--- src/rtl/pipe_hazard_ctrl.sv ---
// Stall/flush sequencer for the 5-stage RV32 pipeline.
// Handles load-use, redirect, CSR drain and memory wait states, and keeps two perf counters.
module pipe_hazard_ctrl #(
    parameter int unsigned CSR_DRAIN_CYCLES = 2,
    parameter int unsigned CNT_W            = 32
) (
    input  logic             clk,
    input  logic             rstn,
    input  logic [4:0]       id_rs1,
    input  logic [4:0]       id_rs2,
    input  logic             id_use_rs1,
    input  logic             id_use_rs2,
    input  logic [4:0]       ex_rd,
    input  logic             ex_mem_read,
    input  logic             ex_br_taken,
    input  logic [1:0]       ex_csr_op,
    input  logic [1:0]       ex_priv_ret,
    input  logic             imem_ready,
    input  logic             mem_req,
    input  logic             mem_ready,
    output logic             pc_stall,
    output logic             pc_redirect,
    output logic             if_id_stall,
    output logic             if_id_flush,
    output logic             id_ex_stall,
    output logic             id_ex_flush,
    output logic             ex_mem_stall,
    output logic             mem_wb_flush,
    output logic [1:0]       ctrl_state,
    output logic [CNT_W-1:0] perf_stall_cnt,
    output logic [CNT_W-1:0] perf_redirect_cnt
);

    typedef enum logic [1:0] {
        RUN       = 2'd0,
        CSR_DRAIN = 2'd1,
        DMEM_WAIT = 2'd2
    } state_e;

    localparam logic [2:0] DRAIN_LOAD = 3'(CSR_DRAIN_CYCLES);

    state_e     state_q, state_d;
    state_e     saved_q, saved_d;
    logic [2:0] cnt_q, cnt_d;
    logic [CNT_W-1:0] stall_cnt_q, redir_cnt_q;

    logic   dwait, redir, lu, csr_hit;
    state_e eff_state;

    // While parked in DMEM_WAIT, decisions follow the state we will resume into.
    assign eff_state = (state_q == DMEM_WAIT) ? saved_q : state_q;

    assign dwait   = mem_req & ~mem_ready;
    assign redir   = ex_br_taken | (ex_priv_ret != 2'd0);
    assign lu      = ex_mem_read & (ex_rd != 5'd0) &
                     ((id_use_rs1 & (ex_rd == id_rs1)) | (id_use_rs2 & (ex_rd == id_rs2)));
    assign csr_hit = (eff_state == CSR_DRAIN) | (ex_csr_op != 2'd0);

    always_ff @(posedge clk or negedge rstn) begin
        if (!rstn) begin
            state_q <= RUN;
            saved_q <= RUN;
            cnt_q   <= 3'd0;
        end else begin
            state_q <= state_d;
            saved_q <= saved_d;
            cnt_q   <= cnt_d;
        end
    end

    always_comb begin
        state_d = state_q;
        saved_d = saved_q;
        cnt_d   = cnt_q;
        if (dwait) begin
            state_d = DMEM_WAIT;
            saved_d = eff_state;
        end else begin
            case (eff_state)
                RUN: begin
                    state_d = RUN;
                    if (ex_csr_op != 2'd0) begin
                        state_d = CSR_DRAIN;
                        cnt_d   = DRAIN_LOAD;
                    end
                end
                CSR_DRAIN: begin
                    state_d = (cnt_q == 3'd1) ? RUN : CSR_DRAIN;
                    cnt_d   = cnt_q - 3'd1;
                end
                default: state_d = RUN;
            endcase
        end
    end

    always_comb begin
        pc_stall     = 1'b0;
        pc_redirect  = 1'b0;
        if_id_stall  = 1'b0;
        if_id_flush  = 1'b0;
        id_ex_stall  = 1'b0;
        id_ex_flush  = 1'b0;
        ex_mem_stall = 1'b0;
        mem_wb_flush = 1'b0;
        if (!rstn) begin
            if_id_flush  = 1'b1;
            id_ex_flush  = 1'b1;
            mem_wb_flush = 1'b1;
        end else if (dwait) begin
            pc_stall     = 1'b1;
            if_id_stall  = 1'b1;
            id_ex_stall  = 1'b1;
            ex_mem_stall = 1'b1;
            mem_wb_flush = 1'b1;
        end else if (redir) begin
            pc_redirect = 1'b1;
            if_id_flush = 1'b1;
            id_ex_flush = 1'b1;
        end else if (csr_hit || lu) begin
            pc_stall    = 1'b1;
            if_id_stall = 1'b1;
            id_ex_flush = 1'b1;
        end else if (!imem_ready) begin
            pc_stall    = 1'b1;
            if_id_flush = 1'b1;
        end
    end

    // Free-running, wrapping counters.
    always_ff @(posedge clk or negedge rstn) begin
        if (!rstn) begin
            stall_cnt_q <= '0;
            redir_cnt_q <= '0;
        end else begin
            if (pc_stall)    stall_cnt_q <= stall_cnt_q + 1'b1;
            if (pc_redirect) redir_cnt_q <= redir_cnt_q + 1'b1;
        end
    end

    assign ctrl_state        = state_q;
    assign perf_stall_cnt    = stall_cnt_q;
    assign perf_redirect_cnt = redir_cnt_q;

endmodule

--- config.mk ---
export PLATFORM = asap7
export DESIGN_NAME = pipe_hazard_ctrl
export DESIGN_NICKNAME = d
export VERILOG_FILES = /design/src/rtl/pipe_hazard_ctrl.sv
export SDC_FILE = /design/constraint.sdc
export NUM_CORES = 1
export LEC_CHECK = 0
export ABC_CLOCK_PERIOD_IN_PS = 370
export BUFFER_PORTS_ARGS = -buffer_cell BUFx3_ASAP7_75t_R
export CORE_ASPECT_RATIO = 0.7
export CORE_UTILIZATION = 35
export CORNER = BC
export DETAILED_ROUTE_END_ITERATION = 8
export PLACE_DENSITY = 0.64
export SETUP_SLACK_MARGIN = 20.0
export SLEW_MARGIN = 20
export SYNTH_ARGS = -nofsm -noshare
export SYNTH_HDL_FRONTEND = slang
export SYNTH_SLANG_ARGS = --single-unit
--- constraint.sdc ---
# times in ps, capacitances in fF
create_clock -name clk -period 370 [get_ports clk]
set_clock_uncertainty 15 [all_clocks]
set_input_delay 0 -clock clk [delete_from_list [all_inputs] [get_ports clk]]
set_output_delay 0 -clock clk [all_outputs]
set_load 0.5 [all_outputs]
==> impl_metrics.env, run 1 <==
export IMPL_cpMostUsedCell="OR5x1"
export IMPL_post_drt_wl_per_cell_um=1.68
export IMPL_cts_resized_gates=0
export IMPL_yosysUniqueCellTypes=29
export IMPL_dieWidth_um=17.0
export IMPL_rsz0062_at_grt="false"
export IMPL_crit_required_ps=389
export IMPL_power_density_nw_per_um2=11800
export IMPL_die_area_um2=212
export IMPL_crit_slowest_cell="OR5x1"
export IMPL_postRouteAntennaNets=0
export IMPL_cts_hold_buf=25
export IMPL_yosys_area_top_type="DFFASRHQNx1"
export IMPL_dp_hpwl_um=804
export IMPL_worst_path_max_fanout=13
export IMPL_cts_setup_buffers=0
export IMPL_grt_overflow_total=0
export IMPL_io_buffers=101
export IMPL_status="complete, no violations"
export IMPL_syn_area_um2=55.1
export IMPL_yosysWarnings=1
export IMPL_synth_seq_cells=71
export IMPL_grt_max_degree=43
export IMPL_reg2reg_slack_ps=51
export IMPL_nets=582
export IMPL_gp_congestion=0.548
export IMPL_leakage_uw=0.0380
export IMPL_final_cells=634
export IMPL_drive_above_1_share_pct=41.0
export IMPL_synth_top_cell_area_share_pct=48.9
export IMPL_arrival_ps=339
export IMPL_dr_total_vias=3813
export IMPL_relSlewSlack_pct=66.0
export IMPL_crit_path_start_kind="register"
export IMPL_use_m4_pct=4.75
export IMPL_cts_tree="built"
export IMPL_yosysSeqAreaShare_pct=48.9
export IMPL_vdd_drop_max_v=0.00382
export IMPL_cts_sinks=71
export IMPL_grt_pass1_wl_um=1730
export IMPL_tns_ps=0
export IMPL_diodes=0
export IMPL_coreArea_um2=153
export IMPL_critPathKind="reg -> reg"
export IMPL_clk_latency_ps=47
export IMPL_synth_ff_type="DFFASRHQNx1"
export IMPL_syn_area_per_cell_um2=0.155
export IMPL_grt_pass1_vias=3737
export IMPL_slew_violations=0
export IMPL_fillers=789
export IMPL_clockBufferDepth=2
export IMPL_max_freq_ghz=3.13
export IMPL_layout_common_cells="BUFx3, INVx1, DFFASRHQNx1, TIEHIx1, XNOR2x2"
export IMPL_htree_num_levels=3
export IMPL_area_delta_synth_final_pct=30.8
export IMPL_clock_root_buffer="BUFx4"
export IMPL_async_reset_ff_share_pct=100
export IMPL_endpoint_kind="register"
export IMPL_ios=102
export IMPL_cts_buffers=9
export IMPL_maxCapViolations=0
export IMPL_die_h_um=12.5
export IMPL_hold_viol_final=0
export IMPL_via_per_inst=6.01
export IMPL_path_cells="OR4x1 -> OR3x1 -> OR3x2 -> OR5x1 -> OR5x1 -> XNOR2x2"
export IMPL_top_usage_layer="M2"
export IMPL_period_needed_ps=319
export IMPL_worstMarginPinSlew_ps=109
export IMPL_first_pass_iters=4
export IMPL_synth_area_leaders="DFFASRHQNx1, XNOR2x2, INVx1"
export IMPL_synth_cells=355
export IMPL_drc=0
export IMPL_start_util_pct=35.9
export IMPL_dp_cells=594
export IMPL_setup_violations=0
export IMPL_core_rowCount=38
export IMPL_cpPeakStageDelay_ps=60
export IMPL_drt_first_iter_violations=73
export IMPL_grtUsagem2_pct=13.5
export IMPL_mostFrequentLayoutCell="BUFx3"
export IMPL_cts_clk_slew_worst_paths_ps=17
export IMPL_wirelength_um=1060
export IMPL_use_m3_pct=11.3
export IMPL_post_route_period_util_pct=86.3
export IMPL_hp_class="in -> reg"
export IMPL_grtUsageTotal_pct=6.34
[critical path: cells and delay by family, from the launching register on]
kind             cells  cell delay (ps)
AND/OR/NAND/NOR      5              211
flip-flops           1               55
XOR/XNOR             1               22
[stage by stage]
step	worst slack (ps)	power (uW)	cell area [um^2]	util, %	hold slack, ps
4_1_cts	53.7	858	72.1	47.0	1.35
5_1_grt	44.7	885	72.1	47.0	2.11
6_report	50.6	851	72.1	47.0	5.08
3_3_place_gp	60.0	649	68.6	44.7	-6.04
2_1_floorplan	80.9	541	58.1	-	-31.9
3_5_place_dp	56.3	652	68.6	44.7	-6.16
[registers in the layout (all words and copies together) (netlist names)]
name and flops:
saved_q 2, perf_redirect_cnt 32, perf_stall_cnt 32, cnt_q 3, ctrl_state 2
[cells in the mapped netlist (3+ instances only)]
master,number
NOR2x1,8
BUFx2,7
OR4x1,22
DFFASRHQNx1,71
OR2x2,8
OA21x2,4
OAI21x1,10
OR5x1,12
XNOR2x1,6
AND2x2,10
AOI21x1,5
NAND2x1,3
INVx1,73
OR3x1,32
AO21x1,8
XNOR2x2,59
[kinds of logic (layout without fill, tap and decap cells)]
kind of cell / Yosys count / after routing / share of synthesized area, %
AO/OA/AOI/OAI: 33 / 33 / 6.91
XOR/XNOR: 65 / 65 / 19.1
buffers and inverters: 83 / 216 / 7.31
flip-flops: 71 / 71 / 48.9
other: 1 / 71 / 0.0794
AND/OR/NAND/NOR: 102 / 102 / 17.8
[final timing paths]
path	from	to	cells after the start
max reg2reg	perf_stall_cnt[1]$_DFFE_PN0P_	perf_stall_cnt[23]$_DFFE_PN0P_	6
min	ex_csr_op[0]	cnt_q[2]$_DFFE_PN0P_	6
min in group asynchronous	rstn	perf_redirect_cnt[0]$_DFFE_PN0P_	6
min reg2reg	perf_stall_cnt[31]$_DFFE_PN0P_	perf_stall_cnt[31]$_DFFE_PN0P_	2
max in group asynchronous	rstn	perf_stall_cnt[21]$_DFFE_PN0P_	6
max	perf_stall_cnt[1]$_DFFE_PN0P_	perf_stall_cnt[23]$_DFFE_PN0P_	6
[per-layer routing]
| metal | up-vias | wire length [um] |
|---|---|---|
| M5 | 0 | 40 |
| M3 | 198 | 466 |
| M1 | 1464 | - |
| M6 | 0 | 0 |
| M4 | 57 | 129 |
| M2 | 2094 | 425 |
| M7 | - | 0 |
[area by class of cell]
| cell class | instances | area, um^2 | area share (%) |
|---|---|---|---|
| multi-input combinational | 200 | 24.1 | 33.4 |
| tap | 76 | 2.22 | 3.08 |
| inverter | 73 | 3.19 | 4.43 |
| clock buffer | 13 | 1.47 | 2.04 |
| timing repair buffer | 128 | 10.9 | 15.1 |
| sequential | 71 | 26.9 | 37.3 |
| tie | 71 | 3.11 | 4.31 |
| clock inverter | 2 | 0.175 | 0.243 |
[power by group]
group	total [uW]	internal, uW	switching (uW)
Combinational	285	173	112
Clock	200	98.5	102
Sequential	366	308	58.7
No activity file was read; power rests on OpenSTA's default activity.
==> run 2, diff against run 1 <==
- CORE_UTILIZATION: 35 -> 44
- PLACE_DENSITY: 0.64 -> 0.75
==> run 2 against run 1 <==
- register-to-register slack about the same
- global-route usage is 1.2 points higher
- clock power rose by 14%
- combinational power barely moved
- largest cell class unchanged
- flip-flop and latch count unchanged
- critical path type unchanged
- largest power group unchanged
==> impl_metrics.env, run 2 (synthesis gave the netlist of run 1 again) <==
export IMPL_clk_latency_ps=46
export IMPL_drc=0
export IMPL_postRouteAntennaNets=0
export IMPL_area_delta_synth_final_pct=30.2
export IMPL_worst_path_max_fanout=13
export IMPL_r2r_end="perf_stall_cnt[28]$_DFFE_PN0P_"
export IMPL_die_area_um2=175
export IMPL_setup_violations=0
export IMPL_worstMarginPinSlew_ps=160
export IMPL_mostFrequentLayoutCell="BUFx3"
export IMPL_grt_pass1_vias=3660
export IMPL_reg2reg_slack_ps=51
export IMPL_coreArea_um2=122
export IMPL_tns_ps=0
export IMPL_critical_path_top_delay_family="simple AND/OR/NAND/NOR gates"
export IMPL_power_density_nw_per_um2=12200
export IMPL_period_needed_ps=319
export IMPL_ios=102
export IMPL_wirelength_um=1020
export IMPL_grt_pass1_wl_um=1690
export IMPL_endpoint_kind="register"
export IMPL_die_h_um=11.4
export IMPL_cts_sinks=71
export IMPL_cpPeakStageDelay_ps=60
export IMPL_clockBufferDepth=2
export IMPL_maxCapViolations=0
export IMPL_grtUsageTotal_pct=7.52
export IMPL_holdWs_ps=4.37
export IMPL_cpMostUsedCell="OR5x1"
export IMPL_crit_slowest_cell="OR5x1"
export IMPL_drt_first_iter_violations=100
export IMPL_r2r_start="perf_stall_cnt[1]$_DFFE_PN0P_"
export IMPL_hold_viol_final=0
export IMPL_slew_violations=0
export IMPL_path_cells="OR4x1 -> OR3x1 -> OR3x2 -> OR5x1 -> OR5x1 -> XNOR2x2"
export IMPL_crit_required_ps=389
export IMPL_first_pass_iters=3
export IMPL_cp_depth=6
export IMPL_dr_total_vias=3788
export IMPL_fillers=648
export IMPL_grt_overflow_total=0
export IMPL_worst_path_buf_inv=0
export IMPL_ff2ff_path_depth=6
export IMPL_crit_end="perf_stall_cnt[28]$_DFFE_PN0P_"
export IMPL_htree_num_levels=3
export IMPL_layout_common_cells="BUFx3, INVx1, DFFASRHQNx1, TIEHIx1, XNOR2x2"
export IMPL_io_buffers=101
export IMPL_drive_above_1_share_pct=40.5
export IMPL_cts_resized_gates=0
export IMPL_post_route_period_util_pct=86.3
export IMPL_dp_hpwl_um=785
export IMPL_core_rowCount=34
export IMPL_leakage_uw=0.0379
export IMPL_grt_max_degree=72
export IMPL_relSlewSlack_pct=50.0
export IMPL_arrival_ps=338
export IMPL_vdd_drop_max_v=0.00289
export IMPL_gp_congestion=0.579
export IMPL_via_per_inst=6.10
export IMPL_cts_tree="built"
export IMPL_clock_root_buffer="BUFx4"
export IMPL_max_freq_ghz=3.13
export IMPL_rsz0062_at_grt="false"
export IMPL_hold_path_depth=6
export IMPL_multi_input_area_um2=24.1
export IMPL_diodes=0
export IMPL_seqCellArea_um2=26.9
export IMPL_crit_path_start_kind="register"
export IMPL_post_drt_wl_per_cell_um=1.65
export IMPL_status="complete, no violations"
export IMPL_cp_startpoint="perf_stall_cnt[1]$_DFFE_PN0P_"
export IMPL_nets=577
export IMPL_start_util_pct=45.0
export IMPL_critPathKind="reg -> reg"
export IMPL_hp_class="in -> reg"
export IMPL_cts_clk_slew_worst_paths_ps=16
export IMPL_dieWidth_um=15.4
export IMPL_cts_buffers=9
==> run 2: what timing repair did <==
item,CTS,global route
setup buffers,0,0
hold endpoints to repair,82,0
hold buffers,20,0
==> run 2: through the flow <==
stage	setup slack, ps	instances	util [%]	total power (uW)	area [um^2]
2_1_floorplan	80.9	425	-	541	58.1
3_3_place_gp	60.2	586	55.8	647	68.3
6_report	50.6	621	58.6	878	71.7
3_5_place_dp	54.8	586	55.8	652	68.3
4_1_cts	52.7	621	58.6	884	71.7
5_1_grt	44.1	621	58.6	908	71.7
==> run 2: layout make-up <==
class                   instances  share of cell area [%]
flip-flops and latches         71                    37.5
multi-input cells             200                    33.6
repair buffers                123                    14.6
inverters                      73                    4.45
tie cells                      71                    4.33
well taps                      68                    2.76
clock buffers                  14                    2.60
clock inverters                 1                   0.122
==> run 2: tightest hold or removal path: cells and delay by family <==
kind | cells | cell delay, ps
and+or+nand+nor | 1 | 14
AOI/OAI and AO/OA | 3 | 42
buffers and inverters | 2 | 21
==> run 2: how the worst min path moves through the flow <==
stage / endpoint / slack, ps / from
after floorplan: cnt_q[0]$_DFFE_PN0P_ / -32 / rstn
after global placement: ctrl_state[1]$_DFF_PN0_ / 10 / mem_req
after detailed placement: ctrl_state[1]$_DFF_PN0_ / 10 / mem_req
after CTS: cnt_q[2]$_DFFE_PN0P_ / 4 / ex_csr_op[0]
after global routing: cnt_q[2]$_DFFE_PN0P_ / 4 / ex_csr_op[0]
final: cnt_q[2]$_DFFE_PN0P_ / 4 / ex_csr_op[0]
==> run 2: where the power goes <==
group	total, uW	switching [uW]	internal, uW
registers	367	59.4	308
logic	283	111	172
clock network	228	98.2	129
==> run 2: metal layers <==
metal | vias up | routed length, um | global-route usage, % | share of wire [%]
M7 | - | 0 | 0 | 0
M6 | 0 | 0 | 0 | 0
M5 | 0 | 36 | 2.16 | 3.5
M4 | 50 | 146 | 4.92 | 14
M3 | 231 | 456 | 13.5 | 45
M2 | 2054 | 383 | 16.8 | 37
M1 | 1453 | - | - | -
==> run 3, diff against run 2 <==
--- a/config.mk
+++ b/config.mk
@@ -13,4 +13,5 @@
 export DETAILED_ROUTE_END_ITERATION = 8
 export PLACE_DENSITY = 0.75
+export REMOVE_ABC_BUFFERS = 1
 export SETUP_SLACK_MARGIN = 20.0
 export SLEW_MARGIN = 20
==> constraint.sdc (replaced) <==
# times in ps, capacitances in fF
create_clock -name clk -period 370 [get_ports clk]
set_clock_uncertainty 15 [all_clocks]
set_input_delay 37 -clock clk [delete_from_list [all_inputs] [get_ports clk]]
set_output_delay 37 -clock clk [all_outputs]
set_load 0.5 [all_outputs]
==> run 3 against run 2 <==
- first-iteration DRC count shrank 22%
- fmax shrank 0.32%
- worst hold slack gained 5.0 ps
- sequential share of layout area grew 0.86 points
- via count shrank 2.1%
- power shrank 3.5%
- register-to-register slack is essentially flat
- cell area shrank 2.2%
- critical endpoint is now perf_stall_cnt[23]$_DFFE_PN0P_
- largest cell class unchanged
==> impl_metrics.env, run 3 (synthesis gave the netlist of run 1 again) <==
export IMPL_dp_cells=586
export IMPL_clkPwrFrac_pct=24.1
export IMPL_diodes=0
export IMPL_slew_violations=0
export IMPL_clk_latency_ps=47
export IMPL_rsz0062_at_grt="false"
export IMPL_die_h_um=11.4
export IMPL_core_rowCount=34
export IMPL_grt_max_degree=72
export IMPL_layout_common_cells="BUFx3, INVx1, DFFASRHQNx1, TIEHIx1, XNOR2x2"
export IMPL_leakage_uw=0.0368
export IMPL_hp_class="in -> reg"
export IMPL_wirelength_um=1010
export IMPL_post_drt_wl_per_cell_um=1.68
export IMPL_ios=102
export IMPL_grt_pass1_wl_um=1650
export IMPL_arrival_ps=338
export IMPL_drive_above_1_share_pct=38.5
export IMPL_max_freq_ghz=3.12
export IMPL_swShare_pct=32.3
export IMPL_dr_total_vias=3709
export IMPL_htree_num_levels=3
export IMPL_ff2ff_path_depth=6
export IMPL_power_switching_uw=274
export IMPL_grtUsageTotal_pct=7.40
export IMPL_cts_tree="built"
export IMPL_relSlewSlack_pct=51.0
export IMPL_p_total_uw=847
export IMPL_p_int_uw=573
export IMPL_final_cells=603
export IMPL_drc=0
export IMPL_postRouteAntennaNets=0
export IMPL_grt_pass1_vias=3523
export IMPL_tns_ps=0
export IMPL_post_route_period_util_pct=86.6
export IMPL_fillers=626
export IMPL_nets=558
export IMPL_hold_path_depth=4
export IMPL_reg2reg_slack_ps=50
export IMPL_vdd_drop_max_v=0.00270
export IMPL_via_per_inst=6.15
export IMPL_clock_root_buffer="BUFx4"
export IMPL_setup_violations=0
export IMPL_mostFrequentLayoutCell="BUFx3"
export IMPL_clockBufferDepth=2
export IMPL_cts_buffers=9
export IMPL_endpoint_kind="register"
export IMPL_critPathKind="reg -> reg"
export IMPL_crit_required_ps=388
export IMPL_coreArea_um2=122
export IMPL_drt_first_iter_violations=78
export IMPL_io_buffers=101
export IMPL_power_density_nw_per_um2=12100
export IMPL_dp_hpwl_um=798
export IMPL_dieWidth_um=15.4
export IMPL_grt_overflow_total=0
export IMPL_hold_viol_final=0
export IMPL_period_needed_ps=320
export IMPL_start_util_pct=45.0
export IMPL_cts_sinks=71
export IMPL_maxCapViolations=0
export IMPL_crit_path_start_kind="register"
export IMPL_cts_clk_slew_worst_paths_ps=18
export IMPL_first_pass_iters=4
export IMPL_pwr_share_comb_pct=32.6
export IMPL_gp_congestion=0.595
export IMPL_worst_path_max_fanout=13
export IMPL_die_area_um2=175
export IMPL_seq_power_share_pct=43.3
export IMPL_holdWs_ps=9.34
export IMPL_worstMarginPinSlew_ps=157
export IMPL_status="complete, no violations"
export IMPL_area_delta_synth_final_pct=27.3
run 3: timing repair:
action,CTS,global route
hold buffers,1,0
endpoints found under the hold margin,2,0
setup buffers,0,0
setup endpoints to repair,0,0
resized for setup,0,0
run 3: through the flow:
stage | instance area, um^2 | setup slack, ps | utilization [%]
after global routing | 70.1 | 42.4 | 57.3
final | 70.1 | 49.6 | 57.3
after floorplan | 57.3 | 70.6 | -
after detailed placement | 68.3 | 56.1 | 55.8
after CTS | 70.1 | 51.9 | 57.3
after global placement | 68.3 | 59.8 | 55.8
run 3: cell type report:
cell class,count,area [um^2],share of cell area (%)
Tie cell,71,3.11,4.43
Inverter,73,3.19,4.55
Tap cell,68,1.98,2.83
Multi-Input combinational cell,200,24.1,34.4
Clock inverter,4,0.335,0.478
Sequential cell,71,26.9,38.4
Clock buffer,12,1.40,2.00
Timing Repair Buffer,104,9.08,13.0
run 3: path summary, 6_finish.rpt:
| check | from | endpoint |
|---|---|---|
| min in group asynchronous | rstn | perf_redirect_cnt[11]$_DFFE_PN0P_ |
| max in group asynchronous | rstn | perf_stall_cnt[12]$_DFFE_PN0P_ |
| hold reg to reg | saved_q[1]$_DFFE_PN0P_ | saved_q[1]$_DFFE_PN0P_ |
| hold / removal | mem_ready | ctrl_state[1]$_DFF_PN0_ |
| setup reg to reg | perf_stall_cnt[1]$_DFFE_PN0P_ | perf_stall_cnt[23]$_DFFE_PN0P_ |
| setup / recovery | perf_stall_cnt[1]$_DFFE_PN0P_ | perf_stall_cnt[23]$_DFFE_PN0P_ |
run 3: power groups by stage:
stage	registers (uW)	clock network [uW]	logic, uW
2_1_floorplan	365	0	174
3_3_place_gp	371	0	276
3_5_place_dp	373	0	278
4_1_cts	367	207	279
5_1_grt	372	215	290
6_report	367	204	276
run 3: layer usage:
layer / wire, um / vias up / global-route usage (%)
M1: - / 1417 / -
M5: 37 / 0 / 2.33
M6: 0 / 0 / 0
M2: 396 / 2040 / 16.8
M3: 439 / 201 / 12.7
M4: 140 / 51 / 4.97
M7: 0 / - / 0
run 3: critical path, cell delays in order (launching register included):
cell         delay (ps)
DFFASRHQNx1          56
OR4x1                37
OR3x1                39
OR3x2                35
OR5x1                60
OR5x1                40
XNOR2x2              22
